==> src/rtl/pong_pkg.sv <==
`default_nettype none
// ============================================================================
//  Module      : pong_pkg
//  Description : Shared playfield constants and the vertical coordinate type
//                used by the paddle, renderer and collision logic.
//  Revision    : 1.0 - initial release
// ============================================================================
package pong_pkg;

    localparam int COORD_W     = 10;   // width of a vertical screen coordinate
    localparam int SCREEN_H    = 480;  // visible playfield height in pixels
    localparam int PADDLE_H    = 64;   // paddle height in pixels
    localparam int PADDLE_STEP = 4;    // pixels moved per encoder count

    typedef logic [COORD_W-1:0] y_coord_t;

endpackage
`default_nettype wire

==> src/rtl/paddle_ctrl_quad_delta.sv <==
`default_nettype none
// ============================================================================
//  Module      : quad_delta
//  Description : Remembers the previous 2-bit encoder count and decodes the
//                mod-4 difference into a signed step (-1/0/+1) plus a skip
//                flag for a jump of two counts (direction unknown).
//  Revision    : 1.0 - initial release
// ============================================================================
module quad_delta
    import pong_pkg::*;
(
    input  logic              clk,
    input  logic              reset,
    input  logic [1:0]        i_enc_value,
    output logic signed [1:0] o_step,
    output logic              o_skip
);

    logic [1:0] r_prev_value;
    logic [1:0] w_delta;

    // Track the last encoder count; cleared to match the encoder's own reset.
    always_ff @(posedge clk or posedge reset) begin
        if (reset) begin
            r_prev_value <= 2'd0;
        end else begin
            r_prev_value <= i_enc_value;
        end
    end

    // Difference wraps naturally in 2 bits: 1 is forward, 3 is backward.
    always_comb begin
        w_delta = i_enc_value - r_prev_value;
        o_step  = 2'sb00;
        o_skip  = 1'b0;
        case (w_delta)
            2'd1:    o_step = 2'sb01;
            2'd3:    o_step = 2'sb11;
            2'd2:    o_skip = 1'b1;
            default: o_step = 2'sb00;
        endcase
    end

endmodule
`default_nettype wire

==> src/rtl/paddle_ctrl.sv <==
`default_nettype none
// ============================================================================
//  Module      : paddle_ctrl
//  Description : Accumulates encoder steps between frames and applies them
//                to the paddle position once per frame_start, clamped to the
//                playfield, so paddle_y never changes mid-frame.
//  Revision    : 1.0 - initial release
// ============================================================================
module paddle_ctrl
    import pong_pkg::*;
#(
    parameter int Y_W      = pong_pkg::COORD_W,
    parameter int ACC_W    = 6,
    parameter int STEP     = pong_pkg::PADDLE_STEP,
    parameter int Y_INIT   = 208,
    parameter int Y_MIN    = 0,
    parameter int Y_MAX    = pong_pkg::SCREEN_H,
    parameter int PADDLE_H = pong_pkg::PADDLE_H
) (
    input  logic           clk,
    input  logic           reset,
    input  logic [1:0]     enc_value,
    input  logic           frame_start,
    output logic [Y_W-1:0] paddle_y,
    output logic           moved,
    output logic           skip_err
);

    // Wide enough that paddle_y + acc*STEP can never overflow.
    localparam int SUM_W = Y_W + ACC_W + 3;

    localparam logic signed [ACC_W:0]   c_acc_max = (ACC_W+1)'(2**(ACC_W-1) - 1);
    localparam logic signed [ACC_W:0]   c_acc_min = -c_acc_max;
    localparam logic signed [SUM_W-1:0] c_step    = SUM_W'(STEP);
    localparam logic signed [SUM_W-1:0] c_y_lo    = SUM_W'(Y_MIN);
    localparam logic signed [SUM_W-1:0] c_y_hi    = SUM_W'(Y_MAX - PADDLE_H);

    logic signed [1:0]       w_step;
    logic                    w_skip;
    logic signed [ACC_W-1:0] r_acc;
    logic [Y_W-1:0]          r_paddle_y;
    logic                    r_moved;
    logic                    r_skip_err;

    logic signed [ACC_W:0]   w_acc_sum;
    logic signed [ACC_W-1:0] w_acc_next;
    logic signed [ACC_W-1:0] w_step_ext;
    logic signed [SUM_W-1:0] w_y_ext;
    logic signed [SUM_W-1:0] w_acc_ext;
    logic signed [SUM_W-1:0] w_sum;
    logic [Y_W-1:0]          w_new_y;

    quad_delta u_quad_delta (
        .clk         (clk),
        .reset       (reset),
        .i_enc_value (enc_value),
        .o_step      (w_step),
        .o_skip      (w_skip)
    );

    // Saturating accumulate of this cycle's step; never wraps past +/-max.
    always_comb begin
        w_step_ext = {{(ACC_W-2){w_step[1]}}, w_step};
        w_acc_sum  = {r_acc[ACC_W-1], r_acc} + {{(ACC_W-1){w_step[1]}}, w_step};
        if (w_acc_sum > c_acc_max) begin
            w_acc_next = ACC_W'(c_acc_max);
        end else if (w_acc_sum < c_acc_min) begin
            w_acc_next = ACC_W'(c_acc_min);
        end else begin
            w_acc_next = w_acc_sum[ACC_W-1:0];
        end
    end

    // Candidate position for the frame update, clamped to the playfield.
    always_comb begin
        w_y_ext   = {{(SUM_W-Y_W){1'b0}}, r_paddle_y};
        w_acc_ext = {{(SUM_W-ACC_W){r_acc[ACC_W-1]}}, r_acc};
        w_sum     = w_y_ext + w_acc_ext * c_step;
        if (w_sum < c_y_lo) begin
            w_new_y = Y_W'(Y_MIN);
        end else if (w_sum > c_y_hi) begin
            w_new_y = Y_W'(Y_MAX - PADDLE_H);
        end else begin
            w_new_y = w_sum[Y_W-1:0];
        end
    end

    // Frame update on the strobe; otherwise keep accumulating. The step seen
    // on the strobe cycle seeds the next frame's accumulator.
    always_ff @(posedge clk or posedge reset) begin
        if (reset) begin
            r_paddle_y <= Y_W'(Y_INIT);
            r_acc      <= '0;
            r_moved    <= 1'b0;
            r_skip_err <= 1'b0;
        end else begin
            r_skip_err <= w_skip;
            if (frame_start) begin
                r_paddle_y <= w_new_y;
                r_moved    <= (w_new_y != r_paddle_y);
                r_acc      <= w_step_ext;
            end else begin
                r_moved    <= 1'b0;
                r_acc      <= w_acc_next;
            end
        end
    end

    assign paddle_y = r_paddle_y;
    assign moved    = r_moved;
    assign skip_err = r_skip_err;

endmodule
`default_nettype wire

==> config.mk <==
export PLATFORM = asap7
export DESIGN_NAME = paddle_ctrl
export DESIGN_NICKNAME = d
export VERILOG_FILES = /design/src/rtl/pong_pkg.sv /design/src/rtl/paddle_ctrl_quad_delta.sv /design/src/rtl/paddle_ctrl.sv
export SDC_FILE = /design/constraint.sdc
export NUM_CORES = 1
export LEC_CHECK = 0
export ABC_CLOCK_PERIOD_IN_PS = 490
export BUFFER_PORTS_ARGS = -buffer_cell BUFx3_ASAP7_75t_R
export CAP_MARGIN = 0
export CORE_ASPECT_RATIO = 0.5
export CORE_MARGIN = 0.75
export CORE_UTILIZATION = 45
export CORNER = TC
export DETAILED_ROUTE_END_ITERATION = 7
export PLACE_DENSITY = 0.7
export SKIP_LAST_GASP = 1
export SLEW_MARGIN = 20
export SYNTH_ARGS = -nofsm -noshare
export SYNTH_HDL_FRONTEND = slang
export SYNTH_HIERARCHICAL = 1
export SYNTH_MINIMUM_KEEP_SIZE = 0
export SYNTH_SLANG_ARGS = --single-unit
==> constraint.sdc <==
# times in ps, capacitances in fF
create_clock -name clk -period 490 [get_ports clk]
set_clock_uncertainty 20 [all_clocks]
set_input_delay 24.5 -clock clk [delete_from_list [all_inputs] [get_ports clk]]
set_output_delay 24.5 -clock clk [all_outputs]
set_load 1 [all_outputs]
* Yosys cells after proc, flatten, opt, wreduce, memory -nomap -nowiden
Index checks and enable logic that the tools add are counted.
** Cells by class
- Multiplexer cells :: 8
- Equality and inequality tests :: 4
- Order comparisons :: 4
- Add/sub/neg operators :: 3
** Operators with widths (number)
- 2-to-1 mux 10 bit :: 2
- 2-to-1 mux 6 bit :: 3
- adder 11 x 8 -> 12 bit :: 1
- > comparator 12 x 10 -> 1 bit, second input constant :: 1
- < comparator 12 x 1 -> 1 bit, second input constant :: 1
- != test 10 bit :: 1
- adder 6 x 2 -> 7 bit :: 1
- > comparator 7 x 6 -> 1 bit, second input constant :: 1
- < comparator 7 x 6 -> 1 bit, second input constant :: 1
- == test 2 bit, second input constant :: 2
- one-hot mux 2 bit (2 select lines) :: 1
- == test 2 x 1 -> 1 bit, second input constant :: 1
- 2-to-1 mux 1 bit :: 2
- subtractor 2 bit :: 1
** Word-level totals
- Bits of input ports :: 5
- Word-level logic and storage cells :: 24
- Bits in registers :: 20
- Output and inout bits :: 12

* Longest topological paths before layout
Gate-level depths: netlist of the first run.
- Word-level depth :: 8
- Gate-level depth with buffers :: 14
- Gate-level depth less buffers :: 14

* Cells and area by module
Netlist of the first run, hierarchy kept.
** Modules (own cells, without submodules)
- paddle_ctrl :: seq. area each 6.444 um2, cells each 181, instances 1, area each 23.182 um2
- quad_delta :: seq. area each 0.758 um2, cells each 12, instances 1, area each 1.633 um2

* Worst setup path before layout of the first run
No wires, ideal clock.
- Path kind :: flip-flop to flip-flop
- From :: reg r_acc[0]
- To :: reg r_moved, in the netlist moved
- Required time :: 461.3 ps
- Period minus slack after synthesis :: 456.2 ps
- Stages on the path, launching flop included :: 14
- Arrival time :: 427.5 ps
- Library setup time :: 8.7 ps
- Slack :: 33.8 ps
- Buffers on the path :: 2
- Cell sequence :: DFFASRHQNx1 BUFx3 OR2x2 FAx1 INVx1 MAJx3 OA21x2 OA211x2 NOR3x1 OA31x2 BUFx6f AND4x2 AOI211x1 OA31x2
** On the way
- Word-level cells in the longest chain between the ends :: 6
- Elaborated cells between the ends (all ways) :: 7
- Those cells by class :: 1 x add/sub; 2 x order compare; 1 x eq/ne; 3 x mux
** RTL lines
- from (decl) :: RTL line paddle_ctrl.sv:40 : logic signed [ACC_W-1:0] r_acc;
- from (signal assigned) :: RTL line paddle_ctrl.sv:101 : r_acc <= w_step_ext;
- from (signal assigned) :: RTL line paddle_ctrl.sv:104 : r_acc <= w_acc_next;
- adder 11 x 8 -> 12 bit (*) :: RTL line paddle_ctrl.sv:78 : w_sum = w_y_ext + w_acc_ext * c_step;
- > comparator 12 x 10 -> 1 bit :: RTL line paddle_ctrl.sv:81 : end else if (w_sum > c_y_hi) begin
- 2-to-1 mux 10 bit :: RTL line paddle_ctrl.sv:81
- 2-to-1 mux 10 bit (*) :: RTL line paddle_ctrl.sv:79 : if (w_sum < c_y_lo) begin
- != test 10 bit (*) :: RTL line paddle_ctrl.sv:100 : r_moved <= (w_new_y != r_paddle_y);
- 2-to-1 mux 1 bit (*) :: RTL line paddle_ctrl.sv:98 : if (frame_start) begin
- to (signal assigned) :: RTL line paddle_ctrl.sv:100
- to (decl) :: RTL line paddle_ctrl.sv:42 : logic r_moved;
Every way passes the cells marked *; elsewhere a longest branch is shown, timed or not.
A chain may end at the register's enable or synchronous reset.

* Final worst setup path of the first run
- From :: reg r_paddle_y[3], in the netlist paddle_y[3]
- To :: reg r_moved, in the netlist moved
** On the way
- Word-level cells in the longest chain between the ends :: 6
- Elaborated cells between the ends (all ways) :: 7
- Those cells by class :: 1 x add/sub; 2 x order compare; 1 x eq/ne; 3 x mux
** RTL lines
- from (decl) :: RTL line paddle_ctrl.sv:41 : logic [Y_W-1:0] r_paddle_y;
- from (signal assigned) :: RTL line paddle_ctrl.sv:92 : r_paddle_y <= Y_W'(Y_INIT);
- from (signal assigned) :: RTL line paddle_ctrl.sv:99 : r_paddle_y <= w_new_y;
- adder 11 x 8 -> 12 bit :: RTL line paddle_ctrl.sv:78
- > comparator 12 x 10 -> 1 bit :: RTL line paddle_ctrl.sv:81
- 2-to-1 mux 10 bit :: RTL line paddle_ctrl.sv:81
- 2-to-1 mux 10 bit :: RTL line paddle_ctrl.sv:79
- != test 10 bit (*) :: RTL line paddle_ctrl.sv:100
- 2-to-1 mux 1 bit (*) :: RTL line paddle_ctrl.sv:98
Marked as above.

==> impl_metrics.py, run 1 <==
metrics = {
    "clocking": {
        "cts_tree": "done",
        "postCtsSetupBuffers": 0,
        "cts_resized": 0,
        "htreeDepth": 1,
        "cts_hold_buf": 12,
        "cts_max_path_buffers": 2,
        "cts_sinks": 19,
        "cts-root-buf": "BUFx2",
        "path_clk_slew_ps": 37,
        "cts_buffers": 3,
        "clock_latency_ps": 48,
    },
    "cells_and_area": {
        "diodes": 0,
        "syn_to_final_growth_pct": 15.6,
        "drive_gt1_share_pct": 40.0,
        "multi_input_area_um2": 15.3,
        "nets": 243,
        "utilization_pct": 53.4,
        "regArea_um2": 7.20,
        "num-fill-cells": 287,
    },
    "floorplanning": {
        "core_um2": 53.7,
        "start_util_pct": 46.2,
        "die_w_um": 12.0,
        "fp-row-count": 19,
        "die_h_um": 6.75,
        "pin_count": 17,
        "dieArea_um2": 81.0,
    },
    "synth": {
        "synthFlopType": "DFFASRHQNx1",
        "synth_top_area_share_pct": 29.0,
        "yosys_register_bits": 19,
        "synth.avg_cell_area_um2": 0.129,
        "syn_inst": 193,
        "yosys-top-cells-area": "DFFASRHQNx1, XNOR2x2, AO21x1",
        "synth_largest_area_cell": "DFFASRHQNx1",
        "synth.most_common_cell": "INVx1",
        "yosysWarnings": 33,
        "yosysUniqueCellTypes": 40,
        "yosysSeqAreaShare_pct": 29.0,
        "synth_area_um2": 24.8,
        "synth_common_cells": "INVx1, AO21x1, DFFASRHQNx1",
        "ys_async_sr_fraction_pct": 100,
    },
    "sta": {
        "max_freq_mhz": 2170,
        "slew_headroom_pct": 50.6,
        "worst_slew_pin_slew_ps": 158,
        "rsz0062_at_grt": "no",
        "slew_viol_final": 0,
        "period_minus_slack_ps": 460,
        "setup_tns_ps": 0,
        "hold_viol": 0,
        "period_share_pct": 93.9,
        "setup_viol": 0,
    },
    "global_routing": {
        "grt_pass1_wl_um": 697,
        "gr-usage-m2_pct": 14.5,
        "grt_util_m4_pct": 1.84,
        "grt_pass1_vias": 1666,
        "m3_usage_pct": 14.4,
        "grt_usage_pct": 6.60,
        "grt_max_degree": 18,
        "grt-ovfl-total": 0,
        "top_usage_layer": "M2",
    },
    "placement": {
        "port_buffers": 15,
        "dp_hpwl_um": 314,
        "gp_congestion": 0.575,
    },
    "worst_setup_path": {
        "cp-end-kind": "flop",
        "path_cells": "FAx1 > INVx1 > MAJx3 > OA21x2 > OA211x2 > OA21x2 > OA31x2 > OR3x1 > OA211x2 > OA31x2",
        "path_class": "flop to flop",
        "critPathMaxStageDelay_ps": 88,
        "crit_slowest_cell": "DFFASRHQNx1",
        "reg2reg_from": "paddle_y[3]",
        "critPathArrivalTime_ps": 484,
        "cp-startpoint": "paddle_y[3]",
        "critPathRequiredTime_ps": 514,
        "path_max_fanout": 14,
        "worstSetupStartpointType": "flop",
    },
    "worst_hold_path": {
        "hold_path.class": "input port to flop",
        "min_from": "enc_value[1]",
    },
    "power": {
        "p_sw_share_pct": 43.0,
        "p_switching_uw": 163,
        "combPwrFrac_pct": 71.2,
        "p_clk_share_pct": 7.9,
        "p_int_uw": 216,
        "p_per_area_mw_per_mm2": 13200,
        "vdd_drop_max_v": 0.00506,
        "total_power_uw": 379,
        "p_leak_uw": 0.0199,
        "seqPwrFrac_pct": 20.8,
    },
    "drt": {
        "drtAntennaViolNets": 0,
        "wl_per_cell_um": 1.47,
        "vias": 1752,
        "drt_iter0_drc": 60,
        "firstDrtPassIters": 2,
        "routed_wl_um": 401,
        "routed_via_density": 6.42,
        "drcViolationCount": 0,
    },
    "status": {
        "outcome": "finished, final reports clean",
    },
    "job": {
        "cap_viol_max_count": 0,
    },
}
registers in the layout, summed over array words and instances, names as in the netlist:
name	flops
skip_err	1
u_quad_delta/r_prev_value	2
paddle_y	9
r_acc	6
moved	1
metal layers:
layer  routed length, um  vias up
M4                    29       13
M2                   161      962
M3                   201       80
M7                     0        -
M5                     8        0
M1                     -      697
M6                     0        0
through the flow:
step                cells  instance area (um^2)  hold WS, ps  worst slack, ps
floorplan             210                  25.6        -11.5             33.8
global placement      257                  27.4         5.61             41.7
detailed placement    257                  27.4         5.97             36.6
CTS                   273                  28.7         1.89             29.5
global route          273                  28.7        0.722             15.1
finish                273                  28.7         3.23             29.8
layout make-up:
class / count / area share [%]
clock buffers: 4 / 1.47
flip-flops and latches: 19 / 25.1
repair buffers: 31 / 8.84
well taps: 38 / 3.86
multi-input cells: 133 / 53.4
inverters: 28 / 4.32
tie cells: 20 / 3.05
cells by family (layout without fill, tap and decap cells):
| group | Yosys count | after routing | share of synthesized area (%) |
|---|---|---|---|
| AO/OA/AOI/OAI | 53 | 53 | 25.3 |
| adder cells (fa/ha/maj) | 4 | 4 | 2.76 |
| XOR/XNOR | 18 | 18 | 11.8 |
| other | 3 | 20 | 0.529 |
| AND/OR/NAND/NOR | 58 | 58 | 21.9 |
| flip-flops | 19 | 19 | 29.0 |
| buffers and inverters | 38 | 63 | 8.75 |
worst max-delay path: cells and delay by family (launching register included):
kind                     cells  cell delay (ps)
flip-flops                   1               88
adder cells (fa/ha/maj)      2               82
AND/OR/NAND/NOR              1               35
AO/OA/AOI/OAI                6              204
buffers and inverters        1               25
cell usage in the layout, fill, tap and decap left out, types with 5 or more instances in the layout:
cell type,instances
AO21x1,20
NOR2x1,10
NAND2x1,10
DFFASRHQNx1,19
BUFx2,15
XOR2x2,5
AND2x2,11
BUFx3,19
AND3x1,12
INVx1,27
OA21x2,9
TIEHIx1,19
OA211x2,5
XNOR2x2,11
path summary, 6_finish.rpt:
path	cells after the start	endpoint	slack, ps
setup reg to reg	10	moved	30
min in group asynchronous	6	u_quad_delta/r_prev_value[0]	13
hold / removal	4	u_quad_delta/r_prev_value[1]	3
setup / recovery	10	moved	30
max in group asynchronous	4	paddle_y[6]	353
hold reg to reg	1	paddle_y[1]	43
power by group through the flow:
stage	clock [uW]	combinational (uW)	sequential [uW]
after floorplan	0	256	69.1
after global placement	0	267	80.1
after detailed placement	0	268	80.5
after CTS	30.6	270	79.0
after global routing	32.0	284	81.0
final	30.0	270	78.9
Power figures use the tool's default switching activity.
==> run 2, diff against run 1 <==
--- a/config.mk
+++ b/config.mk
@@ -9,10 +9,10 @@
 export BUFFER_PORTS_ARGS = -buffer_cell BUFx3_ASAP7_75t_R
 export CAP_MARGIN = 0
 export CORE_ASPECT_RATIO = 0.5
-export CORE_MARGIN = 0.75
 export CORE_UTILIZATION = 45
 export CORNER = TC
 export DETAILED_ROUTE_END_ITERATION = 7
+export MAX_ROUTING_LAYER = M5
 export PLACE_DENSITY = 0.7
 export SKIP_LAST_GASP = 1
 export SLEW_MARGIN = 20
==> run 2 against run 1 <==
- register-to-register slack barely moved
- total power increased by 0.19%
- critical endpoint unchanged
- final area stayed put
- cell count unchanged
- global-route usage rose by 1.1 points
==> impl_metrics.py, run 2 (same netlist as run 1, synthesis figures left out) <==
metrics = {
    "worst_setup_path": {
        "crit_buf_inv": 1,
        "path_max_fanout": 14,
        "critPathRequiredTime_ps": 501,
        "critPathArrivalTime_ps": 473,
        "crit_slowest_cell": "DFFASRHQNx1",
        "critPathMaxStageDelay_ps": 88,
        "worstSetupStartpointType": "flop",
        "crit_family": "compound AO/OA/AOI/OAI gates",
        "path_class": "flop to flop",
        "cp-end-kind": "flop",
        "path_cells": "FAx1 > INVx1 > MAJx3 > OA21x2 > OA211x2 > OA21x2 > OA31x2 > AND4x2 > AOI211x1 > OA31x2",
    },
    "placement": {
        "dp_hpwl_um": 329,
        "place_inst": 257,
        "port_buffers": 15,
        "gp_congestion": 0.607,
    },
    "clocking": {
        "cts_sinks": 19,
        "cts-root-buf": "BUFx2",
        "htreeDepth": 1,
        "clock_latency_ps": 48,
        "cts_resized": 0,
        "cts_max_path_buffers": 2,
        "path_clk_slew_ps": 36,
        "cts_buffers": 3,
        "cts_tree": "done",
    },
    "drt": {
        "drt_iter0_drc": 22,
        "routed_wl_um": 413,
        "vias": 1676,
        "drcViolationCount": 0,
        "wl_per_cell_um": 1.51,
        "routed_via_density": 6.14,
        "firstDrtPassIters": 4,
        "drtAntennaViolNets": 0,
    },
    "global_routing": {
        "grt_usage_pct": 7.65,
        "grt_pass1_wl_um": 678,
        "grt_pass1_vias": 1596,
        "grt_max_degree": 18,
        "grt-ovfl-total": 0,
    },
    "cells_and_area": {
        "final_common_cell": "INVx1",
        "nets": 243,
        "syn_to_final_growth_pct": 15.6,
        "diodes": 0,
        "largest_reg_flops": 9,
        "mostFrequentLayoutCells": "INVx1, AO21x1, BUFx3, DFFASRHQNx1, TIEHIx1",
        "final_cells": 273,
        "drive_gt1_share_pct": 40.0,
    },
    "floorplanning": {
        "pin_count": 17,
        "die_w_um": 12.5,
        "dieArea_um2": 90.6,
        "start_util_pct": 46.4,
        "die_h_um": 7.25,
        "core_um2": 53.5,
        "fp-row-count": 19,
    },
    "power": {
        "p_clk_share_pct": 7.9,
        "combPwrFrac_pct": 71.3,
        "p_per_area_mw_per_mm2": 13200,
        "p_sw_share_pct": 43.1,
        "seqPwrFrac_pct": 20.9,
        "p_leak_uw": 0.0199,
        "vdd_drop_max_v": 0.00528,
        "p_int_uw": 216,
        "p_switching_uw": 164,
    },
    "sta": {
        "period_share_pct": 94.2,
        "setup_tns_ps": 0,
        "rsz0062_at_grt": "no",
        "hold_viol": 0,
        "max_freq_mhz": 2170,
        "slew_headroom_pct": 51.7,
        "worst_slew_pin_slew_ps": 154,
        "slew_viol_final": 0,
        "setup_viol": 0,
        "period_minus_slack_ps": 462,
    },
    "worst_hold_path": {
        "hold_path.class": "input port to flop",
    },
    "job": {
        "cap_viol_max_count": 0,
    },
    "status": {
        "outcome": "finished, final reports clean",
    },
}
==> run 2: cell counts in the layout (fill, tap and decap cells not counted) <==
No cell type changed its count.
==> run 2: path summary, 6_finish.rpt <==
path                       slack [ps]          from  cells past startpoint                           end
max                                28   paddle_y[3]                     10                         moved
min                                 5  enc_value[1]                      4  u_quad_delta/r_prev_value[1]
max reg2reg                        28   paddle_y[3]                     10                         moved
min reg2reg                        41   paddle_y[1]                      1                   paddle_y[1]
max in group asynchronous         356         reset                      4                   paddle_y[7]
min in group asynchronous          14         reset                      6  u_quad_delta/r_prev_value[1]
==> run 2: worst reg2reg max path, stage by stage, from the launching register on <==
cell and delay [ps]:
DFFASRHQNx1 88, FAx1 42, INVx1 26, MAJx3 40
OA21x2 29, OA211x2 38, OA21x2 32, OA31x2 46
AND4x2 35, AOI211x1 17, OA31x2 34
==> run 2: stage by stage <==
stage / power [uW] / utilization, % / cell area (um^2) / setup WS, ps / hold slack, ps
after floorplan: 325 / - / 25.6 / 33.8 / -11.5
after global placement: 347 / 51.2 / 27.4 / 41.9 / 5.55
after detailed placement: 349 / 51.2 / 27.4 / 36.6 / 6.17
after CTS: 381 / 53.7 / 28.7 / 28.8 / 1.64
after global routing: 394 / 53.7 / 28.7 / 15.6 / 2.50
final: 379 / 53.7 / 28.7 / 28.4 / 5.02
==> run 2: final cells by class <==
| type | count | area, um^2 |
|---|---|---|
| fill | 279 | 24.8 |
| tap | 38 | 1.11 |
| timing repair buffer | 31 | 2.54 |
| tie | 20 | 0.875 |
| clock buffer | 4 | 0.423 |
| multi-input combinational | 133 | 15.3 |
| inverter | 28 | 1.24 |
| sequential | 19 | 7.20 |
==> run 2: what timing repair did <==
action                                 in CTS  in global routing
hold buffers                               12                  0
endpoints found under the hold margin      25                  0
setup buffers                               0                  0
==> run 2: power groups by stage <==
| stage | logic (uW) | registers [uW] | clock network [uW] |
|---|---|---|---|
| 2_1_floorplan | 256 | 69.1 | 0 |
| 3_3_place_gp | 267 | 80.2 | 0 |
| 3_5_place_dp | 269 | 80.6 | 0 |
| 4_1_cts | 271 | 79.1 | 30.8 |
| 5_1_grt | 282 | 80.5 | 31.4 |
| 6_report | 270 | 79.2 | 29.8 |
==> run 2: per-layer routing <==
metal  GRT usage, %  wire (um)  vias to the layer above  part of all wire, %
M1                -          -                      698                    -
M2             12.7        172                      914                   42
M3             12.7        209                       54                   51
M4             1.79         22                       10                  5.3
M5             1.18          8                        0                  1.9
M6                -          0                        0                    0
M7                -          0                        -                    0
